This run uses the ASAP7 PDK with modified .lib files. The gates' delay, capacitance and power values were changed, so the results differ from those of the original ASAP7. The other PDK files (.lef, .gds, wire RC) are unchanged.

### src/rtl/wrf_pkg.sv
// rtl/wrf_pkg.sv - shared constants and clear-engine state type for the WRF slice
package wrf_pkg;

  localparam int WRF_SLICE_WIDTH = 4;
  localparam int WRF_DEPTH       = 16;

  typedef enum logic [1:0] {
    IDLE  = 2'd0,
    DRAIN = 2'd1,
    CLEAR = 2'd2
  } state_t;

endpackage

### src/rtl/wrf_write_stage.sv
// rtl/wrf_write_stage.sv - one-entry write staging register with accept/commit and read-bypass match
module wrf_write_stage
  import wrf_pkg::*;
#(
  parameter int WIDTH = WRF_SLICE_WIDTH,
  parameter int AW    = 4
) (
  input  logic             clk,
  input  logic             rst,
  input  logic             i_wr_valid,
  input  logic             i_wr_ready,
  input  logic [AW-1:0]    i_wr_addr,
  input  logic [WIDTH-1:0] i_wr_data,
  input  logic             i_hold,
  input  logic [AW-1:0]    i_rd_addr_a,
  input  logic [AW-1:0]    i_rd_addr_b,
  output logic             o_stage_valid,
  output logic [AW-1:0]    o_stage_addr,
  output logic [WIDTH-1:0] o_stage_data,
  output logic             o_commit,
  output logic             o_hit_a,
  output logic             o_hit_b
);

  logic             r_valid;
  logic [AW-1:0]    r_addr;
  logic [WIDTH-1:0] r_data;
  logic             w_accept;

  assign w_accept = i_wr_valid && i_wr_ready;
  assign o_commit = r_valid && !i_hold;

  // A new accept overrides the clear-on-commit, giving one write per cycle.
  always_ff @(posedge clk or posedge rst) begin
    if (rst) begin
      r_valid <= 1'b0;
      r_addr  <= '0;
      r_data  <= '0;
    end else if (w_accept) begin
      r_valid <= 1'b1;
      r_addr  <= i_wr_addr;
      r_data  <= i_wr_data;
    end else if (o_commit) begin
      r_valid <= 1'b0;
    end
  end

  assign o_stage_valid = r_valid;
  assign o_stage_addr  = r_addr;
  assign o_stage_data  = r_data;
  assign o_hit_a       = r_valid && (r_addr == i_rd_addr_a);
  assign o_hit_b       = r_valid && (r_addr == i_rd_addr_b);

endmodule

### src/rtl/wrf_slice_regs.sv
// rtl/wrf_slice_regs.sv - 4-bit WRF slice: staged write, 16-entry array, clear engine, two bypassed read ports
module wrf_slice_regs
  import wrf_pkg::*;
#(
  parameter int WIDTH = WRF_SLICE_WIDTH,
  parameter int DEPTH = WRF_DEPTH,
  parameter int AW    = $clog2(DEPTH)
) (
  input  logic             sysclk,
  input  logic             sys_rst,
  input  logic [WIDTH-1:0] wr_data,
  input  logic [AW-1:0]    wr_addr,
  input  logic             wr_valid,
  output logic             wr_ready,
  input  logic             wr_hold,
  input  logic             clr_req,
  output logic             clr_busy,
  input  logic [AW-1:0]    rd_addr_a,
  output logic [WIDTH-1:0] rd_data_a,
  input  logic [AW-1:0]    rd_addr_b,
  output logic [WIDTH-1:0] rd_data_b
);

  logic [WIDTH-1:0] r_mem [DEPTH];
  state_t           r_state;
  logic [AW-1:0]    r_clr_cnt;
  logic             r_clr_busy;

  logic             w_stage_valid;
  logic [AW-1:0]    w_stage_addr;
  logic [WIDTH-1:0] w_stage_data;
  logic             w_commit;
  logic             w_hit_a;
  logic             w_hit_b;
  logic             w_wr_ready;

  assign w_wr_ready = (r_state == IDLE) && !clr_req && (!w_stage_valid || !wr_hold);

  wrf_write_stage #(
    .WIDTH(WIDTH),
    .AW   (AW)
  ) u_stage (
    .clk          (sysclk),
    .rst          (sys_rst),
    .i_wr_valid   (wr_valid),
    .i_wr_ready   (w_wr_ready),
    .i_wr_addr    (wr_addr),
    .i_wr_data    (wr_data),
    .i_hold       (wr_hold),
    .i_rd_addr_a  (rd_addr_a),
    .i_rd_addr_b  (rd_addr_b),
    .o_stage_valid(w_stage_valid),
    .o_stage_addr (w_stage_addr),
    .o_stage_data (w_stage_data),
    .o_commit     (w_commit),
    .o_hit_a      (w_hit_a),
    .o_hit_b      (w_hit_b)
  );

  // Stage is always empty in CLEAR, so commit and clear never collide.
  always_ff @(posedge sysclk or posedge sys_rst) begin
    if (sys_rst) begin
      for (int i = 0; i < DEPTH; i++) r_mem[i] <= '0;
    end else if (r_state == CLEAR) begin
      if (!wr_hold) r_mem[r_clr_cnt] <= '0;
    end else if (w_commit) begin
      r_mem[w_stage_addr] <= w_stage_data;
    end
  end

  always_ff @(posedge sysclk or posedge sys_rst) begin
    if (sys_rst) begin
      r_state    <= IDLE;
      r_clr_cnt  <= '0;
      r_clr_busy <= 1'b0;
    end else begin
      case (r_state)
        IDLE: begin
          if (clr_req) begin
            r_clr_cnt  <= '0;
            r_clr_busy <= 1'b1;
            r_state    <= w_stage_valid ? DRAIN : CLEAR;
          end
        end
        DRAIN: begin
          if (!w_stage_valid || w_commit) begin
            r_clr_cnt <= '0;
            r_state   <= CLEAR;
          end
        end
        CLEAR: begin
          if (!wr_hold) begin
            r_clr_cnt <= r_clr_cnt + AW'(1);
            if (r_clr_cnt == AW'(DEPTH - 1)) begin
              r_state    <= IDLE;
              r_clr_busy <= 1'b0;
            end
          end
        end
        default: begin
          r_state    <= IDLE;
          r_clr_busy <= 1'b0;
        end
      endcase
    end
  end

  assign wr_ready  = w_wr_ready;
  assign clr_busy  = r_clr_busy;
  assign rd_data_a = w_hit_a ? w_stage_data : r_mem[rd_addr_a];
  assign rd_data_b = w_hit_b ? w_stage_data : r_mem[rd_addr_b];

endmodule

### config.mk
export PLATFORM = asap7
export DESIGN_NAME = wrf_slice_regs
export DESIGN_NICKNAME = d
export VERILOG_FILES = /design/src/rtl/wrf_pkg.sv /design/src/rtl/wrf_write_stage.sv /design/src/rtl/wrf_slice_regs.sv
export SDC_FILE = /design/constraint.sdc
export NUM_CORES = 1
export LEC_CHECK = 0
export BC_NLDM_LIB_FILES = /design/modified/asap7sc7p5t_AO_RVT_FF_nldm_211120.lib /design/modified/asap7sc7p5t_INVBUF_RVT_FF_nldm_220122.lib /design/modified/asap7sc7p5t_OA_RVT_FF_nldm_211120.lib /design/modified/asap7sc7p5t_SIMPLE_RVT_FF_nldm_211120.lib /design/modified/asap7sc7p5t_SEQ_RVT_FF_nldm_220123.lib
export BUFFER_PORTS_ARGS = -buffer_cell BUFx2_ASAP7_75t_R
export CAP_MARGIN = 20
export CORE_MARGIN = 1.5
export CORE_UTILIZATION = 60
export CORNER = BC
export CTS_CLUSTER_DIAMETER = 25
export DETAILED_ROUTE_END_ITERATION = 8
export PLACE_DENSITY = 0.91
export SYNTH_ARGS = -nofsm -noshare
export SYNTH_HDL_FRONTEND = slang
export SYNTH_SLANG_ARGS = --single-unit
### constraint.sdc
# times in ps, capacitances in fF
create_clock -name sysclk -period 300 [get_ports sysclk]
set_input_delay 30 -clock sysclk [delete_from_list [all_inputs] [get_ports sysclk]]
set_output_delay 30 -clock sysclk [all_outputs]
set_load 1 [all_outputs]
### asap7_excerpts/config.mk
# Some lines of asap7/config.mk
# The design's config.mk overrides what is set with ?=.
export DONT_USE_CELLS          = *x1p*_ASAP7* *xp*_ASAP7*
export DONT_USE_CELLS          += SDF* ICG*
export PLACE_DENSITY ?= 0.60
export MIN_ROUTING_LAYER       ?= M2
export MIN_CLK_ROUTING_LAYER   ?= M4
export MAX_ROUTING_LAYER       ?= M7
### asap7_excerpts/tech.lef
# Some lines of asap7/lef/asap7_tech_1x_201209.lef
LAYER M1
  TYPE ROUTING ;
  DIRECTION VERTICAL ;
  PITCH 0.036 ;
  WIDTH 0.018 ;
END M1
LAYER M2
  TYPE ROUTING ;
  DIRECTION HORIZONTAL ;
  WIDTH 0.018 ;
  PITCH 0.045 0.036 ;
END M2
LAYER M3
  TYPE ROUTING ;
  DIRECTION VERTICAL ;
  PITCH 0.036 ;
  WIDTH 0.018 ;
END M3
LAYER M4
  TYPE ROUTING ;
  DIRECTION HORIZONTAL ;
  PITCH 0.048 ;
  WIDTH 0.024 ;
END M4
LAYER M5
  TYPE ROUTING ;
  DIRECTION VERTICAL ;
  PITCH 0.048 ;
  WIDTH 0.024 ;
END M5
LAYER M6
  TYPE ROUTING ;
  DIRECTION HORIZONTAL ;
  PITCH 0.064 ;
  WIDTH 0.032 ;
END M6
LAYER M7
  TYPE ROUTING ;
  DIRECTION VERTICAL ;
  PITCH 0.064 ;
  WIDTH 0.032 ;
  TYPE ROUTING ;
  DIRECTION VERTICAL ;
END M7
# Some lines of asap7/lef/asap7sc7p5t_28_R_1x_220121a.lef
SITE asap7sc7p5t
  CLASS CORE ;
  SIZE 0.054 BY 0.270 ;
END asap7sc7p5t
### asap7_excerpts/setRC.tcl
# Some lines of asap7/setRC.tcl
# Resistance in kohm and capacitance in fF, per um of wire. Final timing uses extracted values instead.
set_layer_rc -layer M2 -resistance 4.62311E-02 -capacitance 1.84542E-01
set_layer_rc -layer M3 -resistance 3.63251E-02 -capacitance 1.53955E-01
set_layer_rc -layer M4 -resistance 2.03083E-02 -capacitance 1.89434E-01
set_layer_rc -layer M5 -resistance 1.93005E-02 -capacitance 1.71593E-01
set_layer_rc -layer M6 -resistance 1.18619E-02 -capacitance 1.76146E-01
set_layer_rc -layer M7 -resistance 1.25311E-02 -capacitance 1.47030E-01
set_wire_rc -signal -resistance 3.23151E-02 -capacitance 1.73323E-01
set_wire_rc -clock -resistance 5.13971E-02 -capacitance 1.44549E-01
### asap7_excerpts/modified/cells.lib
/* modified .lib: these are not the original PDK's values */
/* Excerpt of the modified library that the flow read. It holds, for a selection of cell families,
   the type with the most total area after synthesis of run 1. Some cells of the worst setup path
   after synthesis of run 1 are included. Delay tables are given for some arcs of that path, cut to
   the rows and columns near its slews and loads. Of an arc's conditions, only those that set its
   delay on the path are kept. The other tables are samples, cut to their first index points. All
   files have the units and conditions of the first. Everything else is left out. */
/* /design/modified/asap7sc7p5t_AO_RVT_FF_nldm_211120.lib (modified) */
library (asap7sc7p5t_AO_RVT_FF_nldm_211120) {
  delay_model : table_lookup;
  capacitive_load_unit (1,ff);
  leakage_power_unit : "1pW";
  time_unit : "1ps";
  voltage_unit : "1V";
  nom_voltage : 0.77;
  lu_table_template (delay_template_7x7_x1) {
    variable_1 : input_net_transition;
    variable_2 : total_output_net_capacitance;
  }
  cell (AO21x1_ASAP7_75t_R) {
    area : 0.08748;
    leakage_power () {
      value : 159.929;
    }
    pin (Y) {
      direction : output;
      function : "(A1 * A2) + (B)";
      max_capacitance : 46.08;
      timing () {
        related_pin : "A1";
        timing_sense : positive_unate;
        timing_type : combinational;
        cell_rise (delay_template_7x7_x1) {
          index_1 ("5, 10, 20");
          index_2 ("0.72, 1.44, 2.88");
          values ( \
            "13.2899, 15.7416, 20.133", \
            "14.2362, 16.6919, 21.0775", \
            "15.803, 18.3036, 22.7358" \
          );
        }
      }
    }
    pin (A1) {
      direction : input;
      capacitance : 0.576607;
      rise_capacitance : 0.576607;
      fall_capacitance : 0.568785;
    }
    pin (A2) {
      direction : input;
      capacitance : 0.589781;
      rise_capacitance : 0.589781;
      fall_capacitance : 0.589621;
    }
    pin (B) {
      direction : input;
      capacitance : 0.590051;
      rise_capacitance : 0.582941;
      fall_capacitance : 0.590051;
    }
  }
}
/* /design/modified/asap7sc7p5t_INVBUF_RVT_FF_nldm_220122.lib (modified) */
library (asap7sc7p5t_INVBUF_RVT_FF_nldm_211120) {
  lu_table_template (delay_template_7x7_x1) {
    variable_1 : input_net_transition;
    variable_2 : total_output_net_capacitance;
  }
  cell (BUFx2_ASAP7_75t_R) {
    area : 0.0729;
    leakage_power () {
      value : 155.692;
    }
    pin (Y) {
      direction : output;
      function : "A";
      max_capacitance : 92.16;
      timing () {
        related_pin : "A";
        timing_sense : positive_unate;
        timing_type : combinational;
        cell_fall (delay_template_7x7_x1) {
          index_1 ("20, 40");
          index_2 ("2.88, 5.76, 11.52");
          values ( \
            "19.9718, 23.6849, 30.4447", \
            "24.758, 28.5978, 35.4463" \
          );
        }
      }
    }
    pin (A) {
      direction : input;
      capacitance : 0.421241;
      rise_capacitance : 0.421241;
      fall_capacitance : 0.420995;
    }
  }
  cell (INVx1_ASAP7_75t_R) {
    area : 0.04374;
    leakage_power () {
      value : 80.2359;
    }
    pin (Y) {
      direction : output;
      function : "!A";
      max_capacitance : 46.08;
      timing () {
        related_pin : "A";
        timing_sense : negative_unate;
        timing_type : combinational;
        cell_rise (delay_template_7x7_x1) {
          index_1 ("5, 10");
          index_2 ("0.72, 1.44");
          values ( \
            "3.65512, 5.04493", \
            "4.69528, 6.22841" \
          );
        }
      }
    }
    pin (A) {
      direction : input;
      capacitance : 0.546973;
      rise_capacitance : 0.546942;
      fall_capacitance : 0.546973;
    }
  }
}
/* /design/modified/asap7sc7p5t_OA_RVT_FF_nldm_211120.lib (modified) */
library (asap7sc7p5t_OA_RVT_FF_nldm_211120) {
  lu_table_template (delay_template_7x7_x1) {
    variable_1 : input_net_transition;
    variable_2 : total_output_net_capacitance;
  }
  power_lut_template (power_template_7x7_x1) {
    variable_1 : input_transition_time;
    variable_2 : total_output_net_capacitance;
  }
  cell (OA21x2_ASAP7_75t_R) {
    area : 0.10206;
    pin (Y) {
      direction : output;
      function : "(A1 * B) + (A2 * B)";
      max_capacitance : 92.16;
      timing () {
        related_pin : "B";
        timing_sense : positive_unate;
        timing_type : combinational;
        when : "(A1 * A2)";
        cell_fall (delay_template_7x7_x1) {
          index_1 ("10, 20, 40");
          index_2 ("1.44, 2.88, 5.76");
          values ( \
            "12.2976, 14.0882, 17.2661", \
            "14.9576, 16.7806, 19.9715", \
            "18.9268, 20.829, 24.1019" \
          );
        }
      }
    }
    pin (A1) {
      direction : input;
      capacitance : 0.494686;
      rise_capacitance : 0.488096;
      fall_capacitance : 0.494686;
    }
    pin (A2) {
      direction : input;
      capacitance : 0.518792;
      rise_capacitance : 0.518792;
      fall_capacitance : 0.518737;
    }
    pin (B) {
      direction : input;
      capacitance : 0.509057;
      rise_capacitance : 0.509057;
      fall_capacitance : 0.503402;
    }
  }
  cell (OAI22x1_ASAP7_75t_R) {
    area : 0.1458;
    leakage_power () {
      value : 196.928;
    }
    pin (Y) {
      direction : output;
      function : "(!A1 * !A2) + (!B1 * !B2)";
      max_capacitance : 46.08;
      internal_power () {
        related_pin : "B2";
        when : "(!A1 * A2 * !B1)";
        rise_power (power_template_7x7_x1) {
          index_1 ("5, 10, 20");
          index_2 ("0.72, 1.44, 2.88");
          values ( \
            "0.564583, 0.566082, 0.569679", \
            "0.554908, 0.555371, 0.56169", \
            "0.553162, 0.554285, 0.551772" \
          );
        }
      }
    }
    pin (A1) {
      direction : input;
      capacitance : 0.958112;
      rise_capacitance : 0.945032;
      fall_capacitance : 0.958112;
    }
    pin (A2) {
      direction : input;
      capacitance : 1.06815;
      rise_capacitance : 1.06815;
      fall_capacitance : 1.06738;
    }
    pin (B1) {
      direction : input;
      capacitance : 0.883512;
      rise_capacitance : 0.882408;
      fall_capacitance : 0.883512;
    }
    pin (B2) {
      direction : input;
      capacitance : 0.999408;
      rise_capacitance : 0.999408;
      fall_capacitance : 0.986248;
    }
  }
}
/* /design/modified/asap7sc7p5t_SIMPLE_RVT_FF_nldm_211120.lib (modified) */
library (asap7sc7p5t_SIMPLE_RVT_FF_nldm_250407) {
  lu_table_template (delay_template_7x7) {
    variable_1 : input_net_transition;
    variable_2 : total_output_net_capacitance;
  }
  power_lut_template (power_template_7x7) {
    variable_1 : input_transition_time;
    variable_2 : total_output_net_capacitance;
  }
  cell (AND2x2_ASAP7_75t_R) {
    area : 0.08748;
    cell_leakage_power : 163.587;
    leakage_power () {
      value : 163.587;
    }
    pin (Y) {
      direction : output;
      function : "(A * B)";
      max_capacitance : 92.16;
    }
    pin (A) {
      direction : input;
      capacitance : 0.616424;
      rise_capacitance : 0.616424;
      fall_capacitance : 0.604117;
    }
    pin (B) {
      direction : input;
      capacitance : 0.628942;
      rise_capacitance : 0.627992;
      fall_capacitance : 0.628942;
    }
  }
  cell (AND5x1_ASAP7_75t_R) {
    area : 0.11664;
    pin (Y) {
      direction : output;
      function : "(A * B * C * D * E)";
      max_capacitance : 368.64;
      timing () {
        related_pin : "D";
        timing_sense : positive_unate;
        timing_type : combinational;
        cell_rise (delay_template_7x7) {
          index_1 ("5, 10, 20");
          index_2 ("5.76, 11.52");
          values ( \
            "36.4807, 50.0106", \
            "37.1303, 50.6734", \
            "38.2557, 51.7816" \
          );
        }
      }
    }
    pin (A) {
      direction : input;
      capacitance : 0.616701;
      rise_capacitance : 0.614666;
      fall_capacitance : 0.616701;
    }
    pin (B) {
      direction : input;
      capacitance : 0.567933;
      rise_capacitance : 0.567933;
      fall_capacitance : 0.55689;
    }
    pin (C) {
      direction : input;
      capacitance : 0.566392;
      rise_capacitance : 0.566392;
      fall_capacitance : 0.554365;
    }
    pin (D) {
      direction : input;
      capacitance : 0.566041;
      rise_capacitance : 0.566041;
      fall_capacitance : 0.553355;
    }
    pin (E) {
      direction : input;
      capacitance : 0.610841;
      rise_capacitance : 0.610841;
      fall_capacitance : 0.597208;
    }
  }
  cell (NAND2x1_ASAP7_75t_R) {
    area : 0.08748;
    cell_leakage_power : 200.082;
    leakage_power () {
      value : 200.082;
    }
    pin (Y) {
      direction : output;
      function : "(!A) + (!B)";
      max_capacitance : 46.08;
      timing () {
        related_pin : "B";
        timing_sense : negative_unate;
        timing_type : combinational;
        cell_fall (delay_template_7x7) {
          index_1 ("10, 20, 40");
          index_2 ("0.72, 1.44");
          values ( \
            "6.2146, 8.04685", \
            "7.52647, 9.95867", \
            "9.01385, 12.2779" \
          );
        }
      }
      internal_power () {
        related_pin : "B";
        rise_power (power_template_7x7) {
          index_1 ("5, 10");
          index_2 ("0.72, 1.44, 2.88");
          values ( \
            "0.520574, 0.569156, 0.613607", \
            "0.474794, 0.516944, 0.56597" \
          );
        }
      }
    }
    pin (A) {
      direction : input;
      capacitance : 0.863184;
      rise_capacitance : 0.863184;
      fall_capacitance : 0.836248;
    }
    pin (B) {
      direction : input;
      capacitance : 0.86444;
      rise_capacitance : 0.863152;
      fall_capacitance : 0.86444;
    }
  }
  cell (NOR2x1_ASAP7_75t_R) {
    area : 0.08748;
    cell_leakage_power : 64.2221;
    leakage_power () {
      value : 64.2221;
    }
    pin (Y) {
      direction : output;
      function : "(!A * !B)";
      max_capacitance : 46.08;
      timing () {
        related_pin : "A";
        timing_sense : negative_unate;
        timing_type : combinational;
        cell_rise (delay_template_7x7) {
          index_1 ("5, 10");
          index_2 ("0.72, 1.44, 2.88");
          values ( \
            "7.34494, 9.38989, 13.3896", \
            "8.66425, 10.7745, 14.7941" \
          );
        }
      }
    }
    pin (A) {
      direction : input;
      capacitance : 0.81708;
      rise_capacitance : 0.789563;
      fall_capacitance : 0.81708;
    }
    pin (B) {
      direction : input;
      capacitance : 0.828143;
      rise_capacitance : 0.828143;
      fall_capacitance : 0.826673;
    }
  }
  cell (OR3x1_ASAP7_75t_R) {
    area : 0.08748;
    cell_leakage_power : 96.8329;
    leakage_power () {
      value : 96.8329;
    }
    pin (Y) {
      direction : output;
      function : "(A) + (B) + (C)";
      max_capacitance : 46.08;
      timing () {
        related_pin : "A";
        timing_sense : positive_unate;
        timing_type : combinational;
        cell_rise (delay_template_7x7) {
          index_1 ("5, 10");
          index_2 ("0.72, 1.44, 2.88");
          values ( \
            "8.18813, 9.8942, 13.092", \
            "9.3416, 11.0498, 14.2537" \
          );
        }
      }
    }
    pin (A) {
      direction : input;
      capacitance : 0.647158;
      rise_capacitance : 0.647158;
      fall_capacitance : 0.645942;
    }
    pin (B) {
      direction : input;
      capacitance : 0.607055;
      rise_capacitance : 0.595445;
      fall_capacitance : 0.607055;
    }
    pin (C) {
      direction : input;
      capacitance : 0.639805;
      rise_capacitance : 0.626831;
      fall_capacitance : 0.639805;
    }
  }
  cell (TIEHIx1_ASAP7_75t_R) {
    area : 0.04374;
    cell_leakage_power : 1.79023;
    leakage_power () {
      value : 1.79023;
    }
    pin (H) {
      direction : output;
      function : "1";
    }
  }
  cell (XOR2x2_ASAP7_75t_R) {
    area : 0.16038;
    cell_leakage_power : 272.856;
    leakage_power () {
      value : 272.856;
    }
    pin (Y) {
      direction : output;
      function : "(A * !B) + (!A * B)";
      max_capacitance : 92.16;
      timing () {
        related_pin : "A";
        timing_sense : non_unate;
        timing_type : combinational;
        cell_rise (delay_template_7x7) {
          index_1 ("20, 40");
          index_2 ("1.44, 2.88");
          values ( \
            "27.5547, 30.1879", \
            "31.3886, 34.001" \
          );
        }
      }
    }
    pin (A) {
      direction : input;
      capacitance : 0.906202;
      rise_capacitance : 0.836034;
      fall_capacitance : 0.906202;
    }
    pin (B) {
      direction : input;
      capacitance : 0.984383;
      rise_capacitance : 0.984383;
      fall_capacitance : 0.978432;
    }
  }
}
/* /design/modified/asap7sc7p5t_SEQ_RVT_FF_nldm_220123.lib (modified) */
library (asap7sc7p5t_SEQ_RVT_FF_nldm_220123) {
  lu_table_template (delay_template_7x7) {
    variable_1 : input_net_transition;
    variable_2 : total_output_net_capacitance;
  }
  power_lut_template (passive_power_template_7x1) {
    variable_1 : input_transition_time;
  }
  cell (DFFASRHQNx1_ASAP7_75t_R) {
    area : 0.37908;
    leakage_power () {
      value : 528.159;
    }
    pin (QN) {
      direction : output;
      function : "IQN";
      max_capacitance : 46.08;
      timing () {
        related_pin : "CLK";
        timing_sense : non_unate;
        timing_type : rising_edge;
        cell_fall (delay_template_7x7) {
          index_1 ("5, 10");
          index_2 ("0.72, 1.44, 2.88");
          values ( \
            "38.7137, 42.8671, 49.562", \
            "40.3379, 44.4966, 51.1922" \
          );
        }
      }
    }
    pin (CLK) {
      direction : input;
      capacitance : 0.437742;
      rise_capacitance : 0.437742;
      fall_capacitance : 0.437573;
      internal_power () {
        when : "(!D * !RESETN * !SETN * !QN)";
        rise_power (passive_power_template_7x1) {
          index_1 ("5, 10");
          values ( \
            "0.55527, 0.547236" \
          );
        }
      }
    }
    pin (D) {
      direction : input;
      capacitance : 0.542383;
      rise_capacitance : 0.542383;
      fall_capacitance : 0.539845;
    }
    pin (RESETN) {
      direction : input;
      capacitance : 0.698531;
      rise_capacitance : 0.698531;
      fall_capacitance : 0.696264;
    }
    pin (SETN) {
      direction : input;
      capacitance : 1.01308;
      rise_capacitance : 1.01104;
      fall_capacitance : 1.01308;
    }
    ff (IQN,IQNN) {
      clear : "!SETN";
      clocked_on : "CLK";
      next_state : "!D";
      preset : "!RESETN";
    }
  }
}
The following results are with the modified .lib, not the original.
### Yosys cells after proc, flatten, opt, wreduce, memory -nomap -nowiden

Cells that the tools add are included.

| operators by class | value |
|---|---|
| reductions and logical operators | 21 |
| mux-type cells | 32 |
| bitwise gates (word level) | 7 |
| order comparisons | 6 |
| equal/unequal tests | 9 |
| $add $sub $neg | 1 |

Operator list:

| cell | number |
|---|---|
| $mux W64 | 3 |
| $and A64 B64 Y64 | 1 |
| $bwmux W64 | 1 |
| $not A64 Y64 | 1 |
| $mux W4 | 11 |
| $bmux W4 S4 | 2 |
| $demux W4 S4 | 2 |
| $ge A5 B5 Y1 const B | 4 |
| $not A4 Y5 | 4 |
| $pmux W4 S3 | 1 |
| $reduce_and A4 Y1 | 3 |
| $lt A5 B1 Y1 const B | 2 |
| $mux W2 | 5 |
| $eq A4 B4 Y1 | 2 |
| $logic_and A1 B1 Y1 | 8 |
| $ne A2 B2 Y1 const B | 3 |
| $pmux W2 S3 | 1 |
| $mux W1 | 5 |
| $add A4 B1 Y4 const B | 1 |
| $eq A4 B4 Y1 const B | 1 |
| $reduce_bool A2 Y1 | 2 |
| $logic_not A1 Y1 | 3 |
| $pmux W1 S3 | 1 |
| $reduce_bool A3 Y1 | 1 |
| other kinds (7) | 8 |

| storage, ports and cells | value |
|---|---|
| output and inout bits | 10 |
| logic and storage cells | 98 |
| register bits | 80 |
| bits of input ports | 21 |

### Depth between registers and ports, before layout

Gate-level depths: netlist of run 1.

| logic depth | value |
|---|---|
| depth in word-level cells | 9 |
| gate-level depth with buffers | 7 |
| depth with buffers taken out | 5 |

### By module

A second synthesis of run 1 with hierarchy kept.

| unflattened totals | value |
|---|---|
| cell total of the unflattened synthesis | 570 |
| area, all modules | 77.157 um2 |

Modules (own cells, without submodules):

| module | seq. area each (um2) | area each (um2) | cells each | instances |
|---|---|---|---|---|
| wrf_slice_regs | 26.915 | 69.561 | 517 | 1 |
| wrf_write_stage | 3.412 | 7.596 | 53 | 1 |

### Worst setup path after synthesis of run 1

OpenSTA, ideal clock, no wires.

| timing path | value |
|---|---|
| path kind | register to output |
| start | reg u_stage.r_addr[3] (netlist: u_stage.o_stage_addr[3]) |
| end | out rd_data_b[0] |
| stages on the path, launching flop included | 6 |
| setup slack | 119.3 ps |
| required time | 270.0 ps |
| data arrival time | 150.7 ps |
| buffers on the path | 1 |
| cell sequence | DFFASRHQNx1 BUFx2 XOR2x2 AND5x1 NAND2x1 OA21x2 |

| between the ends | value |
|---|---|
| longest elaborated chain between the ends | 3 |

Ends and longest elaborated chain:

| element | line | source |
|---|---|---|
| from (decl) | wrf_write_stage.sv:26 | `logic [AW-1:0] r_addr;` |
| from (signal assigned) | wrf_write_stage.sv:41 | `r_addr <= i_wr_addr;` |
| $eq A4 B4 Y1 | wrf_write_stage.sv:52 | `assign o_hit_b = r_valid && (r_addr == i_rd_addr_b);` |
| $logic_and A1 B1 Y1 | wrf_write_stage.sv:52 |  |
| $mux W4 | wrf_slice_regs.sv:111 | `assign rd_data_b = w_hit_b ? w_stage_data : r_mem[rd_addr_b];` |
| to (decl) | wrf_slice_regs.sv:21 | `output logic [WIDTH-1:0] rd_data_b` |

Every way passes these cells.

### Worst setup path in the final report of run 1

| timing path | value |
|---|---|
| start | reg u_stage.r_addr[3] (netlist: u_stage.o_stage_addr[3]) |
| end | out rd_data_b[3] |

The elaborated chain is that of the path after synthesis.

### Use of the excerpt's cells after synthesis of run 1

Cells by type:

| cell | number | area (um2) |
|---|---|---|
| DFFASRHQNx1 | 80 | 30.326 |
| OAI22x1 | 56 | 8.165 |
| NAND2x1 | 78 | 6.823 |
| BUFx2 | 48 | 3.499 |
| INVx1 | 62 | 2.712 |
| AO21x1 | 25 | 2.187 |
| OA21x2 | 21 | 2.143 |
| OR3x1 | 22 | 1.925 |
| AND2x2 | 15 | 1.312 |
| XOR2x2 | 8 | 1.283 |
| NOR2x1 | 5 | 0.437 |
| AND5x1 | 2 | 0.233 |
| TIEHIx1 | 1 | 0.044 |
| other types (17) | 143 | 17.102 |
| total | 566 | 78.193 |

### Cell delays on the worst setup path before layout of run 1

OpenSTA, ideal clock, no wires.

| launch | value |
|---|---|
| path kind | register to output |
| launch clock arrival | 0.0 ps |

Arcs:

| cell | timing arc | transitions | input slew (ps) | fanout | load capacitance (fF) | cell delay (ps) |
|---|---|---|---|---|---|---|
| DFFASRHQNx1 | CLK -> QN | rise -> fall | 0.0 | 3 | 1.83 | 43.0 |
| BUFx2 | A -> Y | fall -> fall | 22.4 | 10 | 7.44 | 26.2 |
| XOR2x2 | A -> Y | fall -> rise | 21.1 | 1 | 0.57 | 26.2 |
| AND5x1 | D -> Y | rise -> rise | 6.6 | 8 | 5.40 | 35.9 |
| NAND2x1 | B -> Y | rise -> fall | 33.1 | 1 | 0.50 | 7.6 |
| OA21x2 | B -> Y | fall -> fall | 10.3 | 1 | 1.00 | 11.8 |

| at the end point | value |
|---|---|
| data arrival time | 150.7 ps |
| required time | 270.0 ps |
| setup slack | 119.3 ps |

The following results are with the modified .lib, not the original.
==> results of run 1 <==
## critical path, stage by stage, from the launching register on
cell,delay (ps)
DFFASRHQNx1,77
XOR2x2,36
AND5x1,39
NAND2x1,9
OA21x2,13
BUFx2,13
## metrics by stage
step | total power (W) | util, %
after CTS | 0.00255 | 67.1
after floorplan | 0.00221 | -
final | 0.00257 | 67.1
after detailed placement | 0.00231 | 65.5
after global routing | 0.00262 | 67.1
after global placement | 0.00229 | 65.5
## synthesized netlist by cell type
| master | n |
|---|---|
| BUFx6f | 2 |
| BUFx3 | 7 |
| AO22x1 | 4 |
| AOI221x1 | 4 |
| OA33x2 | 8 |
| NAND2x1 | 78 |
| OR4x1 | 9 |
| INVx1 | 62 |
| AND5x2 | 1 |
| AND4x1 | 1 |
| BUFx2 | 48 |
| OR2x2 | 4 |
| DFFASRHQNx1 | 80 |
| AO32x1 | 8 |
| OA21x2 | 21 |
| OA211x2 | 59 |
| NOR2x1 | 5 |
| OR3x1 | 22 |
| XOR2x2 | 8 |
| AO21x1 | 25 |
| OR2x6 | 1 |
| OAI21x1 | 17 |
| AND3x1 | 1 |
| OR3x2 | 1 |
| AND2x2 | 15 |
| AOI21x1 | 5 |
| OAI22x1 | 56 |
| OR5x1 | 11 |
| TIEHIx1 | 1 |
| AND5x1 | 2 |
## routing by layer
layer,vias to the layer above,GRT usage [%]
M6,0,0
M1,2116,-
M2,3333,23.4
M7,-,0
M3,584,21.0
M4,60,2.49
M5,2,2.66
## cell families after synthesis
kind of cell	Yosys count	synth area share, %
other	1	0.0559
XOR/XNOR	8	1.64
flip-flops	80	38.8
AO/OA/AOI/OAI	207	32.5
AND/OR/NAND/NOR	151	18.0
buffers and inverters	119	9.10
## path summary, 6_finish.rpt
| kind | slack (ps) | startpoint | depth (start not counted) | endpoint |
|---|---|---|---|---|
| setup reg to reg | 97 | r_state[1] | 5 | r_mem[50] |
| min in group asynchronous | 12 | sys_rst | 2 | r_state[0] |
| max in group asynchronous | 204 | sys_rst | 3 | r_mem[12] |
| setup / recovery | 35 | u_stage.o_stage_addr[3] | 5 | rd_data_b[3] |
| hold reg to reg | 38 | r_mem[29] | 1 | r_mem[29] |
| hold / removal | 1 | clr_req | 2 | clr_busy |
## report_power, final
part / leakage (nW) / switching [W] / internal [W] / total, W
Combinational: 56.3 / 0.000394 / 0.000602 / 0.000996
Sequential: 25.6 / 0.000248 / 0.00107 / 0.00132
Clock: 2.07 / 0.000120 / 0.000134 / 0.000254
## area by class of cell
cell class / instances / area (sq um)
multi-input cells: 366 / 40.7
flip-flops and latches: 80 / 30.3
clock buffers: 12 / 1.25
inverters: 62 / 2.71
clock inverters: 3 / 0.233
fillers: 611 / 41.5
tie cells: 80 / 3.50
repair buffers: 45 / 3.56
well taps: 82 / 2.39
## state kept, by name (all words and copies together), names as in the netlist
name / cells
r_state: 2
clr_busy: 1
u_stage.o_stage_data: 4
r_clr_cnt: 4
r_mem: 64
u_stage.o_stage_valid: 1
u_stage.o_stage_addr: 4
==> impl_metrics.json, run 1 <==
{
  "yosysWarnings": 1,
  "worstPathRequired_ps": 270,
  "syn_area_per_cell_sq_um": 0.138,
  "track_usage_pct": 10.2,
  "die_y_um": 14.4,
  "clock.fmax_ghz": 3.77,
  "synth.largest_area_cell": "DFFASRHQNx1",
  "power.density_nw_per_um2": 30400,
  "relSlewSlack_pct": 53.0,
  "drt_pre_antenna_iters": 4,
  "grt_max_degree": 46,
  "p_leak_nw": 84.0,
  "wl_m4_um": 250,
  "clock_skew_ps": 3.07,
  "final_max_slew_viol_count": 0,
  "setup_slack_ps": 34.7,
  "diodes": 0,
  "rows": 41,
  "min_period_over_period_pct": 88.4,
  "grt_pass1_vias": 5161,
  "fin_crit_ps": 265,
  "grt_pass1_wl_um": 2740,
  "end_kind": "output pin",
  "gp_congestion": 0.599,
  "final_area_sq_um": 84.7,
  "layout-drive-gt1-share_pct": 27.5,
  "outcome": "complete, no violations",
  "nets": 665,
  "finalWirelength_um": 1790,
  "ys_ff_latch": 80,
  "cp_max_fo": 12,
  "syn_inst": 566,
  "drc": 0,
  "worstSetupPathType": "flop to output pin",
  "die_x_um": 14.4,
  "worst_slew_pin_slew_ps": 151,
  "coreArea_sq_um": 126,
  "synthTopCellsByArea": "DFFASRHQNx1 39%, OAI22x1 10%, OA211x2 8.8%",
  "ios": 31,
  "area_growth_pct": 8.30,
  "drt_iter0_markers": 313,
  "max-vdd-ir-drop_mv": 7.36,
  "postCtsSetupRepairBufs": 0,
  "worstHoldPathType": "primary input to flop",
  "finalHoldViolCount": 0,
  "mostFrequentLayoutCells": "80 x DFFASRHQNx1, 80 x TIEHIx1, 78 x NAND2x1, 62 x INVx1, 59 x OA211x2",
  "yosysSeqAreaShare_pct": 38.8,
  "viasPerCell": 8.35,
  "wl_m3_um": 920,
  "cts_tree": "built",
  "clk_pin_slew_ps": 17,
  "setup_violations": 0,
  "synth_cell_types": 30,
  "syn_area_sq_um": 78.2,
  "max_cap_violations": 0,
  "fp.dieArea_sq_um": 208,
  "cts_sinks": 80,
  "setup_tns_ps": 0,
  "fin_cells": 730,
  "ctsResizeCount": 0,
  "cts-root-buf": "BUFx4",
  "grt_setup_unrepaired": "no",
  "hold_slack_ps": 1.46,
  "initial_core_util_pct": 62.0,
  "startpoint_type": "flop",
  "clockBufferDepth": 2,
  "dp.cells": 707,
  "place_area_sq_um": 82.6,
  "synthDominantCellAreaShare_pct": 38.8,
  "wl_m2_um": 561,
  "wl_per_cell_um": 2.45,
  "dp_hpwl_um": 1360,
  "cts_hold_buf": 8,
  "arrival_ps": 235,
  "gr-total-overflow": 0,
  "vias": 6095,
  "place_ws_ps": 64.3,
  "cts-htree-levels": 3,
  "port_buffers": 30,
  "ant_nets": 0,
  "insertion_delay_ps": 44,
  "cts_buffers": 9
}
Note: power is estimated with default switching activity, not from simulation.
==> inputs of run 2 (changes only) <==
--- a/config.mk
+++ b/config.mk
@@ -11,6 +11,7 @@
 export CORE_MARGIN = 1.5
 export CORE_UTILIZATION = 60
 export CORNER = BC
+export CTS_BUF_LIST = BUFx4_ASAP7_75t_R BUFx8_ASAP7_75t_R
 export CTS_CLUSTER_DIAMETER = 25
 export DETAILED_ROUTE_END_ITERATION = 8
 export PLACE_DENSITY = 0.91
The following results are with the modified .lib, not the original.
==> run 2 against run 1 <==
  * Sequential share of layout area hardly changed
  * Combinational power about the same
  * Sequential power hardly changed
  * Total power down 0.58%
  * Final cell count increased by 0.14%
  * Clock-buffer cell count fell by 2
  * Setup slack got worse by 0.15 ps
  * Die area did not move
  * Largest power group unchanged
  * Flip-flop and latch count unchanged
  * Design area is essentially flat
  * Via count is essentially flat
==> impl_metrics.json, run 2 (same netlist as run 1, synthesis figures left out) <==
{
  "reg2reg_depth": 5,
  "cp_max_fo": 12,
  "rows": 41,
  "relSlewSlack_pct": 52.8,
  "cts_sinks": 80,
  "rrSetupSlack_ps": 98,
  "hold_start": "wr_addr[3]",
  "gp_congestion": 0.599,
  "clock_skew_ps": 3.04,
  "cp-startpoint": "u_stage.o_stage_addr[3]",
  "diodes": 0,
  "grt_max_degree": 46,
  "nets": 666,
  "insertion_delay_ps": 45,
  "max_cap_violations": 0,
  "min_period_over_period_pct": 88.5,
  "startpoint_type": "flop",
  "port_buffers": 30,
  "gr-total-overflow": 0,
  "clockBufferDepth": 2,
  "mostFrequentLayoutCells": "80 x DFFASRHQNx1, 80 x TIEHIx1, 78 x NAND2x1, 62 x INVx1, 59 x OA211x2",
  "cts-htree-levels": 3,
  "end_kind": "output pin",
  "wl_per_cell_um": 2.46,
  "grt_setup_unrepaired": "no",
  "fin_crit_ps": 265,
  "fp.dieArea_sq_um": 208,
  "die_x_um": 14.4,
  "drt_iter0_markers": 269,
  "coreArea_sq_um": 126,
  "nFillCells": 613,
  "regMostFlops": "r_mem",
  "cts_tree": "built",
  "worstSetupPathType": "flop to output pin",
  "grt_pass1_vias": 5155,
  "worstPathRequired_ps": 270,
  "cts-root-buf": "BUFx4",
  "cp-endpoint": "rd_data_b[3]",
  "drc": 0,
  "initial_core_util_pct": 62.0,
  "ctsResizeCount": 0,
  "wl_m3_um": 922,
  "finalHoldViolCount": 0,
  "layout-drive-gt1-share_pct": 27.6,
  "ant_nets": 0,
  "wl_m2_um": 562,
  "ios": 31,
  "max-vdd-ir-drop_mv": 7.36,
  "finalWirelength_um": 1800,
  "wl_m4_um": 254,
  "vias": 6101,
  "multiInputGateArea_sq_um": 40.7,
  "setup_violations": 0,
  "track_usage_pct": 10.2,
  "clock.fmax_ghz": 3.77,
  "power.density_nw_per_um2": 30200,
  "cts_buffers": 9,
  "register_area_sq_um": 30.3,
  "setup_tns_ps": 0,
  "p_leak_nw": 83.9,
  "r2r-end": "r_mem[50]",
  "timing.rr.start": "r_state[1]",
  "clk_pin_slew_ps": 17,
  "worst_slew_pin_slew_ps": 151,
  "grt_pass1_wl_um": 2740,
  "area_growth_pct": 8.24,
  "drt_pre_antenna_iters": 4,
  "worstHoldPathType": "primary input to flop",
  "largest_reg_flops": 64,
  "arrival_ps": 235,
  "outcome": "complete, no violations",
  "dp_hpwl_um": 1360,
  "final_max_slew_viol_count": 0,
  "viasPerCell": 8.35,
  "die_y_um": 14.4,
  "finalPower_w": 0.00256
}
[run 2: what timing repair did]
action	in CTS	in global routing
hold buffers	8	1
hold endpoints to repair	8	1
setup buffers	0	0
[run 2: worst min-delay path by stage]
| stage | endpoint | cells past startpoint |
|---|---|---|
| after floorplan | u_stage.o_stage_addr[0] | 1 |
| after global placement | r_mem[53] | 1 |
| after detailed placement | r_mem[53] | 1 |
| after CTS | clr_busy | 2 |
| after global routing | u_stage.o_stage_addr[2] | 3 |
| final | u_stage.o_stage_addr[3] | 3 |
[run 2: power by group]
group / switching, W / internal, W
clock network: 0.000122 / 0.000117
logic: 0.000394 / 0.000602
registers: 0.000249 / 0.00107
[run 2: layout make-up]
cell class	instances	share of cell area, %
Multi-Input combinational cell	366	48.1
Sequential cell	80	35.8
Timing Repair Buffer	46	4.29
Tie cell	80	4.13
Inverter	62	3.20
Tap cell	82	2.83
Clock buffer	10	1.21
Clock inverter	5	0.413
[run 2: per-layer routing]
metal,part of all wire [%],GRT usage (%)
M2,31,23.3
M4,14,2.49
M7,0,0
M3,51,21.0
M5,3.1,2.72
M6,0,0
[run 2: stage by stage]
step	hold WS [ps]	util [%]	std cells	cell area, sq um	setup slack, ps
6_report	6.38	67.1	731	84.6	34.5
5_1_grt	3.86	67.1	731	84.6	28.7
4_1_cts	1.37	67.0	730	84.6	35.7
3_5_place_dp	37.6	65.5	707	82.6	64.3
3_3_place_gp	37.6	65.5	707	82.6	67.5
2_1_floorplan	32.3	-	645	81.6	119
[run 2: worst max-delay path: stages, from the launching register on]
cell         delay (ps)
DFFASRHQNx1          77
XOR2x2               36
AND5x1               39
NAND2x1               9
OA21x2               13
BUFx2                13
==> inputs of run 3 (changes only) <==
--- a/config.mk
+++ b/config.mk
@@ -14,7 +14,7 @@
 export CTS_BUF_LIST = BUFx4_ASAP7_75t_R BUFx8_ASAP7_75t_R
 export CTS_CLUSTER_DIAMETER = 25
 export DETAILED_ROUTE_END_ITERATION = 8
-export PLACE_DENSITY = 0.91
+export PLACE_DENSITY = 0.78
 export SYNTH_ARGS = -nofsm -noshare
 export SYNTH_HDL_FRONTEND = slang
 export SYNTH_SLANG_ARGS = --single-unit
The following results are with the modified .lib, not the original.
==> run 3 against run 2 <==
  * Setup slack improved by 0.20 ps
  * Die area did not move
  * Flip-flop and latch count did not move
  * Critical path type unchanged
  * Utilization rose by 0.18 points
  * Critical path depth did not move
  * Clock skew fell by 0.33 ps
  * Combinational power barely moved
  * Sequential power barely moved
  * Global-route usage rose by 0.16 points
  * Largest cell class unchanged
  * Largest power group unchanged
  * Sequential share of layout area fell by 0.098 points
==> impl_metrics.json, run 3 (same netlist as run 1, synthesis figures left out) <==
{
  "finalWirelength_um": 1770,
  "track_usage_pct": 10.3,
  "worstPathRequired_ps": 270,
  "cp_max_fo": 12,
  "cts-htree-levels": 3,
  "initial_core_util_pct": 62.0,
  "r2r-end": "r_mem[50]",
  "cts-root-buf": "BUFx4",
  "drt_iter0_markers": 217,
  "fp.dieArea_sq_um": 208,
  "arrival_ps": 235,
  "clock_skew_ps": 2.72,
  "postCtsSetupRepairBufs": 0,
  "crit_path_cell_trace": "XOR2x2 -> AND5x1 -> NAND2x1 -> OA21x2 -> BUFx2",
  "largest_reg_flops": 64,
  "worstSetupPathType": "flop to output pin",
  "clockBufferDepth": 2,
  "regMostFlops": "r_mem",
  "max-vdd-ir-drop_mv": 7.55,
  "setup_violations": 0,
  "end_kind": "output pin",
  "timing.rr.start": "r_state[0]",
  "vias": 5903,
  "cp-endpoint": "rd_data_b[2]",
  "startpoint_type": "flop",
  "area_growth_pct": 8.54,
  "outcome": "complete, no violations",
  "wl_m3_um": 874,
  "mostFrequentLayoutCells": "80 x DFFASRHQNx1, 80 x TIEHIx1, 78 x NAND2x1, 62 x INVx1, 59 x OA211x2",
  "nets": 668,
  "worst_slew_pin_slew_ps": 113,
  "cts_buffers": 9,
  "finalHoldViolCount": 0,
  "grt_pass1_vias": 5099,
  "die_y_um": 14.4,
  "grt_pass1_wl_um": 2740,
  "final_area_sq_um": 84.9,
  "clk_pin_slew_ps": 17,
  "drc": 0,
  "relSlewSlack_pct": 64.8,
  "insertion_delay_ps": 45,
  "min_period_over_period_pct": 88.4,
  "fin_crit_ps": 265,
  "cp-startpoint": "u_stage.o_stage_addr[3]",
  "crit_path_max_incr_delay_ps": 77,
  "diodes": 0,
  "wl_m2_um": 607,
  "grt_setup_unrepaired": "no",
  "clock.fmax_ghz": 3.77,
  "reg2reg_depth": 4,
  "wl_m4_um": 235,
  "viasPerCell": 8.04,
  "coreArea_sq_um": 126,
  "drt_pre_antenna_iters": 4,
  "nFillCells": 691,
  "power.density_nw_per_um2": 30200,
  "ios": 31,
  "die_x_um": 14.4,
  "gr-total-overflow": 0,
  "final_max_slew_viol_count": 0,
  "gp_congestion": 0.564,
  "rows": 41,
  "cts_tree": "built",
  "rrSetupSlack_ps": 97,
  "worstHoldPathType": "primary input to asynchronous set/reset pin",
  "grt_max_degree": 33,
  "wl_per_cell_um": 2.41,
  "ant_nets": 0,
  "cpMaxStageDelayCell": "DFFASRHQNx1",
  "port_buffers": 30,
  "p_leak_nw": 84.3,
  "place_area_sq_um": 82.7,
  "setup_tns_ps": 0,
  "dp_hpwl_um": 1350,
  "max_cap_violations": 0,
  "layout-drive-gt1-share_pct": 27.9,
  "cts_sinks": 80
}
[run 3: cell count changes in the layout (fill, tap and decap cells not counted), sizes merged]
cell | previous run | this run
BUF | 56 | 58
INV | 67 | 68
[run 3: how the worst min path moves through the flow]
stage | from | to | slack [ps] | cells after the start
finish | sys_rst | clr_busy | 3 | 2
global route | sys_rst | clr_busy | 2 | 2
CTS | sys_rst | clr_busy | 3 | 2
detailed placement | r_mem[22] | r_mem[22] | 38 | 1
global placement | r_mem[21] | r_mem[21] | 38 | 1
floorplan | wr_addr[0] | u_stage.o_stage_addr[0] | 32 | 1
[run 3: per-stage QoR]
stage               hold WS, ps  instances  setup slack (ps)  power [W]  utilization (%)
floorplan                  32.3        645               119    0.00221                -
global placement           37.8        709              75.4    0.00230             65.6
detailed placement         37.7        709              73.3    0.00231             65.6
CTS                        3.43        734              35.5    0.00255             67.3
finish                     2.63        734              34.7    0.00256             67.3
global route               2.07        734              24.0    0.00262             67.3
[run 3: layout make-up]
type,count,area (sq um),area share (%)
Tie cell,80,3.50,4.12
Inverter,62,2.71,3.20
Sequential cell,80,30.3,35.7
Clock inverter,6,0.467,0.550
Clock buffer,10,1.02,1.20
Tap cell,82,2.39,2.82
Multi-Input combinational cell,366,40.7,48.0
Timing Repair Buffer,48,3.75,4.42
[run 3: critical path, delay by kind of cell (launching register included)]
family	cells	cell delay [ps]
buffers and inverters	1	13
xor gates and xnor gates	1	36
AOI/OAI and AO/OA	1	12
DFF	1	77
and+or+nand+nor	2	47
[run 3: per-layer routing]
metal	GRT usage (%)	up-vias	part of all wire (%)
M1	-	2123	-
M2	25.1	3239	34
M3	20.3	491	49
M4	2.26	50	13
M5	2.84	0	2.8
M6	0	0	0
M7	0	-	0
[run 3: where the power goes]
group          internal [W]  switching (W)
Clock              0.000123       0.000126
Sequential          0.00107       0.000239
Combinational      0.000602       0.000397
[run 3: repair_timing]
item,4_1_cts,5_1_grt
resized for setup,0,0
hold buffers,9,0
hold endpoints to repair,9,0
